File: src/rtl/uart_rx_fsm.sv
// UART receive front end: 2-flop synchroniser, oversampled start/data/parity/stop
// sampling, and a one-clk strobe to the downstream parity checker.
module uart_rx_fsm #(
  parameter int OVERSAMPLE = 16,
  parameter bit PARITY_EN  = 1'b1
) (
  input  logic       clk,
  input  logic       reset,
  input  logic       baud_tick,
  input  logic       rx_in,
  output logic [7:0] data_out,
  output logic       parity_bit,
  output logic       parity_load,
  output logic       rx_valid,
  output logic       frame_error,
  output logic       busy
);

  localparam int            CW        = $clog2(OVERSAMPLE);
  localparam logic [CW-1:0] MID_START = CW'(OVERSAMPLE / 2 - 1);
  localparam logic [CW-1:0] MID_BIT   = CW'(OVERSAMPLE - 1);

  typedef enum logic [2:0] {
    S_IDLE,
    S_START,
    S_DATA,
    S_PARITY,
    S_STOP
  } state_e;

  state_e        state_q, state_d;
  logic          rx_meta_q, rx_s_q;
  logic [CW-1:0] tick_cnt_q, tick_cnt_d;
  logic [2:0]    bit_idx_q, bit_idx_d;
  logic [7:0]    shift_q, shift_d;
  logic          par_q, par_d;
  logic [7:0]    data_q, data_d;
  logic          parity_bit_q, parity_bit_d;
  logic          done_q, done_d;
  logic          stop_ok_q, stop_ok_d;
  logic          parity_load_q, rx_valid_q, frame_error_q;

  // NOTE: every variable gets its default before the case so no path leaves one unassigned (no latches).
  always_comb begin
    state_d      = state_q;
    tick_cnt_d   = tick_cnt_q;
    bit_idx_d    = bit_idx_q;
    shift_d      = shift_q;
    par_d        = par_q;
    data_d       = data_q;
    parity_bit_d = parity_bit_q;
    stop_ok_d    = stop_ok_q;
    done_d       = 1'b0;

    if (baud_tick) begin
      tick_cnt_d = (tick_cnt_q == MID_BIT) ? '0 : tick_cnt_q + 1'b1;
      case (state_q)
        S_IDLE: begin
          tick_cnt_d = '0;
          if (!rx_s_q) state_d = S_START;
        end
        S_START: begin
          // Re-check the line half a bit after the edge to reject glitches.
          if (tick_cnt_q == MID_START) begin
            tick_cnt_d = '0;
            bit_idx_d  = '0;
            state_d    = rx_s_q ? S_IDLE : S_DATA;
          end
        end
        S_DATA: begin
          if (tick_cnt_q == MID_BIT) begin
            shift_d    = {rx_s_q, shift_q[7:1]};
            bit_idx_d  = bit_idx_q + 1'b1;
            tick_cnt_d = '0;
            if (bit_idx_q == 3'd7) state_d = PARITY_EN ? S_PARITY : S_STOP;
          end
        end
        S_PARITY: begin
          if (tick_cnt_q == MID_BIT) begin
            par_d      = rx_s_q;
            tick_cnt_d = '0;
            state_d    = S_STOP;
          end
        end
        S_STOP: begin
          // Return to IDLE at mid-stop so a back-to-back start edge is not missed.
          if (tick_cnt_q == MID_BIT) begin
            data_d       = shift_q;
            parity_bit_d = PARITY_EN ? par_q : 1'b0;
            stop_ok_d    = rx_s_q;
            done_d       = 1'b1;
            tick_cnt_d   = '0;
            state_d      = S_IDLE;
          end
        end
        default: state_d = S_IDLE;
      endcase
    end
  end

  // NOTE: sequential state uses non-blocking assignments so every flop samples pre-edge values.
  always_ff @(posedge clk or posedge reset) begin
    if (reset) begin
      state_q       <= S_IDLE;
      rx_meta_q     <= 1'b1;
      rx_s_q        <= 1'b1;
      tick_cnt_q    <= '0;
      bit_idx_q     <= '0;
      shift_q       <= '0;
      par_q         <= 1'b0;
      data_q        <= '0;
      parity_bit_q  <= 1'b0;
      stop_ok_q     <= 1'b0;
      done_q        <= 1'b0;
      parity_load_q <= 1'b0;
      rx_valid_q    <= 1'b0;
      frame_error_q <= 1'b0;
    end else begin
      rx_meta_q     <= rx_in;
      rx_s_q        <= rx_meta_q;
      state_q       <= state_d;
      tick_cnt_q    <= tick_cnt_d;
      bit_idx_q     <= bit_idx_d;
      shift_q       <= shift_d;
      par_q         <= par_d;
      data_q        <= data_d;
      parity_bit_q  <= parity_bit_d;
      stop_ok_q     <= stop_ok_d;
      done_q        <= done_d;
      // Strobes trail the data_out update by one clk, so data is stable while they are high.
      parity_load_q <= done_q;
      rx_valid_q    <= done_q & stop_ok_q;
      frame_error_q <= done_q & ~stop_ok_q;
    end
  end

  assign data_out    = data_q;
  assign parity_bit  = parity_bit_q;
  assign parity_load = parity_load_q;
  assign rx_valid    = rx_valid_q;
  assign frame_error = frame_error_q;
  assign busy        = (state_q != S_IDLE);

endmodule
File: config.mk
export PLATFORM = ihp-sg13g2
export DESIGN_NAME = uart_rx_fsm
export DESIGN_NICKNAME = d
export VERILOG_FILES = /design/src/rtl/uart_rx_fsm.sv
export SDC_FILE = /design/constraint.sdc
export NUM_CORES = 1
export LEC_CHECK = 0
export ABC_CLOCK_PERIOD_IN_PS = 1800
export BUFFER_PORTS_ARGS = -buffer_cell sg13g2_buf_2
export CAP_MARGIN = 20
export CORE_MARGIN = 25
export CORE_UTILIZATION = 30
export CTS_BUF_LIST = sg13g2_buf_8 sg13g2_buf_16
export DETAILED_ROUTE_END_ITERATION = 8
export PLACE_DENSITY_LB_ADDON = 0.3
export RECOVER_POWER = 25
export REMOVE_ABC_BUFFERS = 1
export SKIP_LAST_GASP = 1
export SLEW_MARGIN = 30
export SYNTH_ARGS = -nofsm -noshare
export SYNTH_HDL_FRONTEND = slang
export SYNTH_SLANG_ARGS = --single-unit
File: constraint.sdc
create_clock -name clk -period 1.8 [get_ports clk]
set_input_delay 0.18 -clock clk [delete_from_list [all_inputs] [get_ports clk]]
set_output_delay 0.18 -clock clk [all_outputs]
set_load 0.02 [all_outputs]
==> run_summary.xml, run 1 <==
<?xml version="1.0" encoding="UTF-8"?>
<metrics>
  <group name="outcome">
    <metric name="outcome" unit="">complete, no violations</metric>
  </group>
  <group name="floorplan">
    <metric name="floorplan.rows" unit="">25</metric>
    <metric name="dieHeight" unit="um">146</metric>
    <metric name="top_level_ports" unit="">17</metric>
    <metric name="floorplan.initialDensity" unit="%">30.8</metric>
    <metric name="die-width" unit="um">146</metric>
    <metric name="core_region_area" unit="um2">9030</metric>
    <metric name="fp.dieArea" unit="um2">21400</metric>
    <metric name="taps" unit="">0</metric>
  </group>
  <group name="timing">
    <metric name="finalSetupTns" unit="ns">0</metric>
    <metric name="finalCriticalPeriod" unit="ns">1.34</metric>
    <metric name="tightestPinTransition" unit="ns">0.287</metric>
    <metric name="drv_slew" unit="">0</metric>
    <metric name="rsz_0062_raised_after_global_routing" unit="">false</metric>
    <metric name="timing.slew.headroom" unit="%">88.6</metric>
    <metric name="timing.fmax" unit="MHz">749</metric>
    <metric name="fanout_violations" unit="">0</metric>
    <metric name="setup_violations" unit="">0</metric>
    <metric name="post-route-worst-setup-slack" unit="ns">0.465</metric>
    <metric name="fin_worst_skew" unit="ns">0.00417</metric>
    <metric name="finalHoldViolations" unit="">0</metric>
    <metric name="post_route_clock_period_utilization" unit="%">74.2</metric>
  </group>
  <group name="routing">
    <metric name="vias" unit="">1049</metric>
    <metric name="via_per_instance_ratio" unit="">6.13</metric>
    <metric name="dr_wl_metal3" unit="um">1960</metric>
    <metric name="drt_first_pass_iters" unit="">4</metric>
    <metric name="route.metal4.wl" unit="um">30</metric>
    <metric name="detail_route.wirelength.metal2" unit="um">2310</metric>
    <metric name="ant_nets" unit="">0</metric>
    <metric name="totalWireLength" unit="um">4300</metric>
    <metric name="wl_per_cell" unit="um">25.2</metric>
    <metric name="first_iter_violations" unit="">59</metric>
    <metric name="drc" unit="">0</metric>
  </group>
  <group name="pwr">
    <metric name="share_of_power_burned_in_registers" unit="%">59.6</metric>
    <metric name="pwr_density_cell" unit="nW/um2">647</metric>
    <metric name="combinationalPowerShare" unit="%">11.5</metric>
    <metric name="p_clk_share" unit="%">28.9</metric>
    <metric name="peakVddDrop" unit="mV">3.22</metric>
    <metric name="cell_internal_pwr" unit="mW">1.63</metric>
    <metric name="net_switching_power_of_the_design" unit="mW">0.413</metric>
    <metric name="total_leakage_power" unit="nW">380</metric>
    <metric name="switching_share" unit="%">20.2</metric>
  </group>
  <group name="grt">
    <metric name="antenna_found_initial" unit="">0</metric>
    <metric name="first_global_vias" unit="">1075</metric>
    <metric name="globalRoute.totalOverflow" unit="">0</metric>
    <metric name="maximum_number_of_pins_on_one_net_before_global_route_repair" unit="">9</metric>
    <metric name="grt_usage" unit="%">2.94</metric>
    <metric name="grt_first_pass_wirelength" unit="um">6910</metric>
  </group>
  <group name="clock_tree">
    <metric name="cts_resized" unit="">0</metric>
    <metric name="clock_insertion_delay_at_the_later_pin_of_the_skew_report" unit="ns">0.17</metric>
    <metric name="max-clock-path-buffers" unit="">2</metric>
    <metric name="tritoncts.num_buffers" unit="">9</metric>
    <metric name="cts.root.buffer_cell" unit="">buf_8</metric>
    <metric name="postCtsHoldBufs" unit="">0</metric>
    <metric name="cts.sinks" unit="">35</metric>
    <metric name="cts_post_setup_buffers_inserted" unit="">0</metric>
    <metric name="cts_htree_levels" unit="">3</metric>
    <metric name="clock_slew_seen_by_the_registers_of_the_worst_setup_and_hold_paths" unit="ns">0.03</metric>
    <metric name="cts_tree" unit="">built</metric>
  </group>
  <group name="place">
    <metric name="gp_congestion" unit="">0.497</metric>
    <metric name="detailed_place_hpwl" unit="um">3150</metric>
    <metric name="dp.cells" unit="">157</metric>
    <metric name="post-place-ws" unit="ns">0.448</metric>
    <metric name="place.port_buffers" unit="">16</metric>
  </group>
  <group name="setup_path">
    <metric name="crit_end_element" unit="">register</metric>
    <metric name="timing.critical_path.cells" unit="">and4_1 -&gt; nand4_1 -&gt; buf_1 -&gt; mux2_1</metric>
    <metric name="cpPeakStageDelay" unit="ns">0.30</metric>
    <metric name="critical_path_buf_inv_count" unit="">1</metric>
    <metric name="worstPathMaxFanout" unit="">8</metric>
    <metric name="worst-endpoint-arrival" unit="ns">1.39</metric>
    <metric name="launching_element_type_of_the_critical_path" unit="">register</metric>
    <metric name="crit_family" unit="">simple AND/OR/NAND/NOR gates</metric>
    <metric name="worstSetupPathType" unit="">reg2reg</metric>
    <metric name="cp.required" unit="ns">1.85</metric>
    <metric name="crit_slowest_cell" unit="">nand4_1</metric>
  </group>
  <group name="synth">
    <metric name="synth.avg_cell_area" unit="um2">20.3</metric>
    <metric name="ys_seq_area_share" unit="%">61.8</metric>
    <metric name="netlist-cell-type-count" unit="">22</metric>
    <metric name="ys.warnings.count" unit="">1</metric>
    <metric name="synth-seq-cells" unit="">35</metric>
    <metric name="netlist_instances" unit="">137</metric>
    <metric name="syn-cell-area" unit="um2">2780</metric>
  </group>
  <group name="job">
    <metric name="maxCapViolCount" unit="">0</metric>
  </group>
  <group name="finish">
    <metric name="share_of_final_layout_standard_cells_stronger_than_drive_strength_1" unit="%">13.5</metric>
    <metric name="fin_cells" unit="">171</metric>
    <metric name="syn2layout_area_growth" unit="%">13.9</metric>
    <metric name="num_antenna_cells" unit="">0</metric>
    <metric name="num-nets-final" unit="">172</metric>
    <metric name="layout.filler_cells" unit="">592</metric>
  </group>
  <group name="worst_hold_path">
    <metric name="min_path_type" unit="">in2reg</metric>
  </group>
</metrics>
[sequential cells by signal, indices dropped and copies added (netlist names), 3 cells and up]
signal / flops
state_q: 3
tick_cnt_q: 4
bit_idx_q: 3
data_out: 8
shift_q: 8
[worst register-to-register path, stage delays in order (launching register included)]
cell and delay (ns):
dfrbpq_1 0.25, and4_1 0.26, nand4_1 0.30, buf_1 0.24
mux2_1 0.17
[logic make-up (layout without fill, tap and decap cells)]
logic type,count (synthesis),after routing,synth area share (%)
muxes,16,16,10.5
buffers and inverters,17,51,4.77
AOI/OAI and AO/OA,21,21,7.12
and+or+nand+nor,47,47,15.4
DFF,35,35,61.8
xor gates and xnor gates,1,1,0.523
[layout by cell type (no fill, tap or decap)]
cell	instances
dfrbpq_1	35
mux2_1	16
inv_1	14
o21ai_1	14
buf_2	14
buf_1	14
nand2_1	11
buf_8	9
nand4_1	7
nor2b_1	7
nor2_1	5
nor3_1	5
nand3_1	4
a22oi_1	4
a21oi_1	3
and2_1	3
and4_1	2
xnor2_1	1
nor4_1	1
and3_1	1
nand2b_1	1
[synthesized netlist by cell type (all sizes together)]
library cell | count | share of area (%)
dfrbpq | 35 | 62
mux2 | 16 | 10
o21ai | 14 | 4.6
nand2 | 11 | 2.9
inv | 9 | 1.8
buf | 8 | 3.0
nand4 | 7 | 2.7
nor2b | 7 | 2.3
nor2 | 5 | 1.3
nor3 | 5 | 1.6
a22oi | 4 | 1.6
nand3 | 4 | 1.3
a21oi | 3 | 0.98
and2 | 3 | 0.98
and4 | 2 | 1.0
and3 | 1 | 0.46
nand2b | 1 | 0.33
nor4 | 1 | 0.39
xnor2 | 1 | 0.52
[per-layer routing]
| layer | track usage [%] | up-vias | share of wire [%] |
|---|---|---|---|
| Metal3 | 4.80 | 8 | 46 |
| Metal4 | 0 | 0 | 0.70 |
| Metal1 | - | 568 | - |
| Metal2 | 7.24 | 473 | 54 |
| Metal5 | 0 | - | 0 |
[power by group through the flow]
stage | combinational, mW | sequential [mW] | clock, mW
2_1_floorplan | 0.148 | 1.23 | 0
3_3_place_gp | 0.225 | 1.22 | 0
3_5_place_dp | 0.235 | 1.22 | 0
4_1_cts | 0.234 | 1.22 | 0.602
5_1_grt | 0.262 | 1.23 | 0.630
6_report | 0.235 | 1.22 | 0.590
[cell type report]
cell class / count / area (um2) / area share [%]
Clock inverter: 5 / 27.2 / 0.861
Multi-Input combinational cell: 85 / 929 / 29.4
Timing Repair Buffer: 28 / 229 / 7.23
Clock buffer: 9 / 212 / 6.72
Inverter: 9 / 49.0 / 1.55
Sequential cell: 35 / 1710 / 54.2
[path summary, 6_finish.rpt]
path                                           start                        to  slack (ns)  cells after the start
max                        tick_cnt_q[2]$_DFFE_PP0P_   data_out[0]$_DFFE_PP0P_        0.46                      4
min                                            rx_in       rx_meta_q$_DFF_PP1_        0.12                      2
max reg2reg                tick_cnt_q[2]$_DFFE_PP0P_   data_out[0]$_DFFE_PP0P_        0.46                      4
min reg2reg                      rx_meta_q$_DFF_PP1_          rx_s_q$_DFF_PP1_        0.19                      0
max in group asynchronous                      reset  bit_idx_q[1]$_DFFE_PP0P_        1.08                      4
min in group asynchronous                      reset     parity_load$_DFF_PP0_        0.34                      2
[through the flow]
step           power, mW  util, %  hold slack [ns]  area, um2
3_5_place_dp        1.46     32.4            0.184       2930
5_1_grt             2.12     35.0            0.117       3160
2_1_floorplan       1.38        -            0.184       2690
4_1_cts             2.05     35.1            0.109       3170
6_report            2.04     35.0            0.116       3160
3_3_place_gp        1.45     32.4            0.185       2930
(Power assumes the default switching activity.)
==> inputs of run 2 (changes only) <==
ABC_CLOCK_PERIOD_IN_PS = 1100   (was 1800)
clock period = 1.1 ns   (was 1.8 ns; I/O delays follow)
==> run 2 against run 1 <==
Compared with the run above: clock skew decreased by 0.00060 ns; sequential share of layout area decreased by 2.1 points; wire length decreased by 3.8%; utilization increased by 1.4 points; first-iteration DRC count decreased by 15%; combinational power increased by 100%; total power increased by 66%; sequential cell count unchanged; critical path depth unchanged; worst setup slack got worse by 0.39 ns; register-to-register slack got worse by 0.39 ns; largest cell class unchanged; largest power group unchanged.
==> run_summary.xml, run 2 (same netlist as run 1, synthesis figures left out) <==
<?xml version="1.0" encoding="UTF-8"?>
<metrics>
  <group name="setup_path">
    <metric name="timing.reg2reg.worst_path_depth" unit="">4</metric>
    <metric name="timing.critical_path.cells" unit="">buf_1 -&gt; nor2b_1 -&gt; nand4_1 -&gt; o21ai_1</metric>
    <metric name="cpPeakStageDelay" unit="ns">0.23</metric>
    <metric name="launching_element_type_of_the_critical_path" unit="">register</metric>
    <metric name="worstReg2RegStart" unit="">state_q[0]$_DFFE_PP0P_</metric>
    <metric name="rrSetupSlack" unit="ns">0.07</metric>
    <metric name="worstSetupPathType" unit="">reg2reg</metric>
    <metric name="worstReg2RegEnd" unit="">par_q$_DFFE_PP0P_</metric>
    <metric name="crit_path_end" unit="">par_q$_DFFE_PP0P_</metric>
    <metric name="crit_slowest_cell" unit="">nor2b_1</metric>
    <metric name="critical_path_cell_count" unit="">4</metric>
    <metric name="worst-endpoint-arrival" unit="ns">1.07</metric>
    <metric name="crit_end_element" unit="">register</metric>
    <metric name="worstPathMaxFanout" unit="">8</metric>
    <metric name="startpoint" unit="">state_q[0]$_DFFE_PP0P_</metric>
    <metric name="crit_family" unit="">simple AND/OR/NAND/NOR gates</metric>
    <metric name="cp.required" unit="ns">1.14</metric>
    <metric name="critical_path_buf_inv_count" unit="">1</metric>
  </group>
  <group name="floorplan">
    <metric name="core_region_area" unit="um2">9030</metric>
    <metric name="top_level_ports" unit="">17</metric>
    <metric name="floorplan.initialDensity" unit="%">30.8</metric>
    <metric name="fp.dieArea" unit="um2">21400</metric>
    <metric name="taps" unit="">0</metric>
    <metric name="die-width" unit="um">146</metric>
    <metric name="floorplan.rows" unit="">25</metric>
    <metric name="dieHeight" unit="um">146</metric>
  </group>
  <group name="routing">
    <metric name="drt_first_pass_iters" unit="">4</metric>
    <metric name="via_per_instance_ratio" unit="">5.86</metric>
    <metric name="wl_per_cell" unit="um">22.9</metric>
    <metric name="drc" unit="">0</metric>
    <metric name="vias" unit="">1061</metric>
    <metric name="first_iter_violations" unit="">50</metric>
    <metric name="ant_nets" unit="">0</metric>
    <metric name="totalWireLength" unit="um">4140</metric>
  </group>
  <group name="clock_tree">
    <metric name="cts.root.buffer_cell" unit="">buf_8</metric>
    <metric name="clock_slew_seen_by_the_registers_of_the_worst_setup_and_hold_paths" unit="ns">0.03</metric>
    <metric name="clock_insertion_delay_at_the_later_pin_of_the_skew_report" unit="ns">0.17</metric>
    <metric name="cts_tree" unit="">built</metric>
    <metric name="tritoncts.num_buffers" unit="">9</metric>
    <metric name="cts.sinks" unit="">35</metric>
    <metric name="cts_htree_levels" unit="">3</metric>
    <metric name="max-clock-path-buffers" unit="">2</metric>
    <metric name="postCtsHoldBufs" unit="">0</metric>
  </group>
  <group name="worst_hold_path">
    <metric name="min_path_type" unit="">in2reg</metric>
    <metric name="min_from" unit="">rx_in</metric>
  </group>
  <group name="grt">
    <metric name="first_global_vias" unit="">1094</metric>
    <metric name="grt_usage" unit="%">2.80</metric>
    <metric name="grt_first_pass_wirelength" unit="um">6600</metric>
    <metric name="antenna_found_initial" unit="">0</metric>
    <metric name="maximum_number_of_pins_on_one_net_before_global_route_repair" unit="">9</metric>
    <metric name="globalRoute.totalOverflow" unit="">0</metric>
  </group>
  <group name="timing">
    <metric name="rsz_0062_raised_after_global_routing" unit="">true</metric>
    <metric name="timing.fmax" unit="MHz">971</metric>
    <metric name="timing.slew.headroom" unit="%">91.0</metric>
    <metric name="fin_worst_skew" unit="ns">0.00357</metric>
    <metric name="post_route_clock_period_utilization" unit="%">93.6</metric>
    <metric name="finalHoldViolations" unit="">0</metric>
    <metric name="setup_violations" unit="">0</metric>
    <metric name="finalCriticalPeriod" unit="ns">1.03</metric>
    <metric name="fanout_violations" unit="">0</metric>
    <metric name="tightestPinTransition" unit="ns">0.226</metric>
    <metric name="drv_slew" unit="">0</metric>
  </group>
  <group name="place">
    <metric name="postPlaceCellArea" unit="um2">3020</metric>
    <metric name="place.port_buffers" unit="">16</metric>
    <metric name="detailed_place_hpwl" unit="um">3150</metric>
    <metric name="gp_congestion" unit="">0.494</metric>
    <metric name="dp.cells" unit="">165</metric>
  </group>
  <group name="job">
    <metric name="maxCapViolCount" unit="">0</metric>
  </group>
  <group name="finish">
    <metric name="fin_cells" unit="">181</metric>
    <metric name="num-nets-final" unit="">182</metric>
    <metric name="design_area" unit="um2">3290</metric>
    <metric name="syn2layout_area_growth" unit="%">18.4</metric>
    <metric name="sequential_cell_area" unit="um2">1710</metric>
    <metric name="share_of_final_layout_standard_cells_stronger_than_drive_strength_1" unit="%">16.0</metric>
    <metric name="num_antenna_cells" unit="">0</metric>
    <metric name="layout.filler_cells" unit="">576</metric>
    <metric name="multi_input_comb_area" unit="um2">947</metric>
    <metric name="most-common-layout-cells" unit="">dfrbpq_1 (35), buf_1 (20), mux2_1 (16), buf_2 (16)</metric>
    <metric name="layout_commonest_cell" unit="">dfrbpq_1</metric>
  </group>
  <group name="pwr">
    <metric name="total_leakage_power" unit="nW">376</metric>
    <metric name="pwr_density_cell" unit="nW/um2">1030</metric>
    <metric name="peakVddDrop" unit="mV">16.4</metric>
  </group>
  <group name="outcome">
    <metric name="outcome" unit="">complete, no violations</metric>
  </group>
</metrics>
[run 2: changes by cell type in the layout (fill, tap and decap cells not counted), sizes merged]
cell,change
buf,+10
[run 2: metrics by stage]
stage / utilization (%) / total power [mW] / setup WS [ns] / TNS [ns] / hold WS [ns]
4_1_cts: 36.1 / 3.42 / 0.0309 / 0 / 0.0422
2_1_floorplan: - / 2.26 / -0.238 / -3.67 / 0.161
3_3_place_gp: 33.4 / 2.42 / 0.0617 / 0 / 0.185
6_report: 36.4 / 3.40 / 0.0701 / 0 / 0.0479
5_1_grt: 36.4 / 3.54 / -0.00901 / -0.0318 / 0.0486
3_5_place_dp: 33.4 / 2.45 / 0.0473 / 0 / 0.187
[run 2: repair_timing]
item	in CTS	in global routing
endpoints found under the setup margin	0	13
setup buffers	0	2
gates resized for setup	0	2
[run 2: where the power goes]
group	switching, mW	internal (mW)
Combinational	0.274	0.198
Sequential	0.0694	1.90
Clock	0.344	0.613
Total	0.687	2.71
[run 2: cell type report]
type,instances,share of cell area (%)
Clock buffer,9,6.46
Clock inverter,5,0.828
Inverter,9,1.49
Timing Repair Buffer,38,10.3
Sequential cell,35,52.2
Multi-Input combinational cell,85,28.8
[run 2: routing by layer]
metal	routed length (um)	up-vias	global-route usage [%]
Metal5	0	-	0
Metal4	33	0	0
Metal3	1930	11	4.67
Metal2	2170	453	6.75
Metal1	-	597	-
[run 2: how the worst min path moves through the flow]
stage | end | slack [ns] | cells past startpoint
6_report | rx_meta_q$_DFF_PP1_ | 0.05 | 2
5_1_grt | rx_meta_q$_DFF_PP1_ | 0.05 | 2
4_1_cts | rx_meta_q$_DFF_PP1_ | 0.04 | 2
3_5_place_dp | rx_s_q$_DFF_PP1_ | 0.19 | 0
3_3_place_gp | rx_s_q$_DFF_PP1_ | 0.18 | 0
2_1_floorplan | rx_meta_q$_DFF_PP1_ | 0.16 | 1
[run 2: worst register-to-register path, stage delays in order, from the launching register on]
cell and delay [ns]:
dfrbpq_1 0.19, buf_1 0.18, nor2b_1 0.23, nand4_1 0.19, o21ai_1 0.11
==> inputs of run 3 (changes only) <==
CORE_MARGIN = 24   (was 25)
==> run 3 against run 2 <==
Compared with the run above: critical path type unchanged; combinational power decreased by 4.9%; critical path depth unchanged; clock power decreased by 0.9%; worst hold slack improved by 0.0028 ns; via count about the same; sequential power about the same; first-iteration DRC count decreased by 34%; die area decreased by 2.7%; global-route usage increased by 0.059 points; count of clock-buffer cells in the layout unchanged; largest power group unchanged; register-to-register slack about the same; worst setup slack got worse by 0.0066 ns.
==> run_summary.xml, run 3 (same netlist as run 1, synthesis figures left out) <==
<?xml version="1.0" encoding="UTF-8"?>
<metrics>
  <group name="outcome">
    <metric name="outcome" unit="">complete, no violations</metric>
  </group>
  <group name="floorplan">
    <metric name="core_region_area" unit="um2">8710</metric>
    <metric name="floorplan.initialDensity" unit="%">31.9</metric>
    <metric name="fp.dieArea" unit="um2">20800</metric>
    <metric name="floorplan.rows" unit="">24</metric>
    <metric name="taps" unit="">0</metric>
    <metric name="dieHeight" unit="um">144</metric>
    <metric name="top_level_ports" unit="">17</metric>
    <metric name="die-width" unit="um">144</metric>
  </group>
  <group name="worst_hold_path">
    <metric name="min_delay_path_depth" unit="">2</metric>
    <metric name="min_path_type" unit="">in2reg</metric>
  </group>
  <group name="timing">
    <metric name="timing.fmax" unit="MHz">965</metric>
    <metric name="fanout_violations" unit="">0</metric>
    <metric name="drv_slew" unit="">0</metric>
    <metric name="finalCriticalPeriod" unit="ns">1.04</metric>
    <metric name="post_route_clock_period_utilization" unit="%">94.2</metric>
    <metric name="tightestPinTransition" unit="ns">0.234</metric>
    <metric name="fin_worst_skew" unit="ns">0.00214</metric>
    <metric name="setup_violations" unit="">0</metric>
    <metric name="finalHoldViolations" unit="">0</metric>
    <metric name="finalSetupTns" unit="ns">0</metric>
    <metric name="rsz_0062_raised_after_global_routing" unit="">false</metric>
    <metric name="timing.slew.headroom" unit="%">90.7</metric>
  </group>
  <group name="finish">
    <metric name="most-common-layout-cells" unit="">dfrbpq_1 (35), buf_2 (18), buf_1 (17)</metric>
    <metric name="layout_commonest_cell" unit="">dfrbpq_1</metric>
    <metric name="num-nets-final" unit="">180</metric>
    <metric name="num_antenna_cells" unit="">0</metric>
    <metric name="share_of_final_layout_standard_cells_stronger_than_drive_strength_1" unit="%">16.8</metric>
    <metric name="layout.filler_cells" unit="">566</metric>
    <metric name="syn2layout_area_growth" unit="%">17.1</metric>
    <metric name="multi_input_comb_area" unit="um2">947</metric>
    <metric name="sequential_cell_area" unit="um2">1710</metric>
  </group>
  <group name="setup_path">
    <metric name="crit_end_element" unit="">register</metric>
    <metric name="worstPathMaxFanout" unit="">8</metric>
    <metric name="rrSetupSlack" unit="ns">0.06</metric>
    <metric name="cp.required" unit="ns">1.15</metric>
    <metric name="launching_element_type_of_the_critical_path" unit="">register</metric>
    <metric name="worstSetupPathType" unit="">reg2reg</metric>
    <metric name="worst-endpoint-arrival" unit="ns">1.08</metric>
    <metric name="timing.reg2reg.worst_path_depth" unit="">4</metric>
  </group>
  <group name="clock_tree">
    <metric name="tritoncts.num_buffers" unit="">9</metric>
    <metric name="max-clock-path-buffers" unit="">2</metric>
    <metric name="cts_tree" unit="">built</metric>
    <metric name="clock_insertion_delay_at_the_later_pin_of_the_skew_report" unit="ns">0.17</metric>
    <metric name="cts_post_setup_buffers_inserted" unit="">0</metric>
    <metric name="cts.sinks" unit="">35</metric>
    <metric name="clock_slew_seen_by_the_registers_of_the_worst_setup_and_hold_paths" unit="ns">0.03</metric>
    <metric name="cts_htree_levels" unit="">3</metric>
    <metric name="cts.root.buffer_cell" unit="">buf_8</metric>
  </group>
  <group name="pwr">
    <metric name="total_leakage_power" unit="nW">354</metric>
    <metric name="total_power" unit="mW">3.37</metric>
    <metric name="peakVddDrop" unit="mV">6.06</metric>
    <metric name="pwr_density_cell" unit="nW/um2">1040</metric>
  </group>
  <group name="grt">
    <metric name="antenna_found_initial" unit="">0</metric>
    <metric name="maximum_number_of_pins_on_one_net_before_global_route_repair" unit="">9</metric>
    <metric name="first_global_vias" unit="">1075</metric>
    <metric name="grt_first_pass_wirelength" unit="um">6690</metric>
    <metric name="globalRoute.totalOverflow" unit="">0</metric>
    <metric name="grt_usage" unit="%">2.86</metric>
  </group>
  <group name="place">
    <metric name="gp_congestion" unit="">0.481</metric>
    <metric name="place.port_buffers" unit="">16</metric>
    <metric name="detailed_place_hpwl" unit="um">3100</metric>
  </group>
  <group name="routing">
    <metric name="ant_nets" unit="">0</metric>
    <metric name="drt_first_pass_iters" unit="">4</metric>
    <metric name="first_iter_violations" unit="">33</metric>
    <metric name="vias" unit="">1060</metric>
    <metric name="totalWireLength" unit="um">4140</metric>
    <metric name="drc" unit="">0</metric>
    <metric name="via_per_instance_ratio" unit="">5.92</metric>
    <metric name="wl_per_cell" unit="um">23.2</metric>
  </group>
  <group name="job">
    <metric name="maxCapViolCount" unit="">0</metric>
  </group>
</metrics>
==> run 3: cell count changes in the layout (fill, tap and decap cells not counted), sizes merged <==
cell	delta
buf	-2
==> run 3: worst paths after layout <==
check                                          startpoint                        to
worst max-delay path            tick_cnt_q[0]$_DFFE_PP0P_    shift_q[1]$_DFFE_PP0P_
worst min-delay path                                rx_in       rx_meta_q$_DFF_PP1_
worst max register to register  tick_cnt_q[0]$_DFFE_PP0P_    shift_q[1]$_DFFE_PP0P_
worst min register to register        rx_meta_q$_DFF_PP1_          rx_s_q$_DFF_PP1_
max in group asynchronous                           reset  bit_idx_q[0]$_DFFE_PP0P_
min in group asynchronous                           reset   data_out[1]$_DFFE_PP0P_
==> run 3: report_power, final <==
group	total [mW]	internal (mW)	switching, mW
clock network	0.948	0.612	0.335
logic	0.449	0.179	0.269
registers	1.97	1.90	0.0721
==> run 3: critical path: stages (launching register included) <==
cell and delay, ns:
dfrbpq_1 0.20, and4_1 0.18, nand4_1 0.20, buf_2 0.18
mux2_1 0.15
==> run 3: per-stage QoR <==
stage	worst slack, ns	std cells	area (um2)	utilization (%)	hold WS, ns
2_1_floorplan	-0.238	129	2690	-	0.161
3_5_place_dp	0.0103	165	3000	34.4	0.191
6_report	0.0635	179	3250	37.3	0.0507
4_1_cts	0.0212	179	3240	37.2	0.0460
3_3_place_gp	0.0518	165	3000	34.4	0.185
5_1_grt	0.00205	179	3250	37.3	0.0440
==> run 3: final cells by class <==
| class | instances | area share (%) |
|---|---|---|
| timing repair buffer | 36 | 9.26 |
| sequential | 35 | 52.7 |
| inverter | 9 | 1.51 |
| multi-input combinational | 85 | 29.1 |
| clock buffer | 9 | 6.53 |
| clock inverter | 5 | 0.837 |
==> run 3: what timing repair did <==
item | 4_1_cts | 5_1_grt
hold buffers | 0 | 0
endpoints found under the hold margin | 0 | 0
gates resized for setup | 0 | 3
setup endpoints to repair | 0 | 12
==> run 3: metal layers <==
metal / part of all wire [%] / wire length [um] / GRT usage [%] / vias to the layer above
Metal4: 0.36 / 15 / 0 / 0
Metal2: 53 / 2210 / 6.94 / 470
Metal3: 46 / 1920 / 4.73 / 5
Metal1: - / - / - / 585
Metal5: 0 / 0 / 0 / -
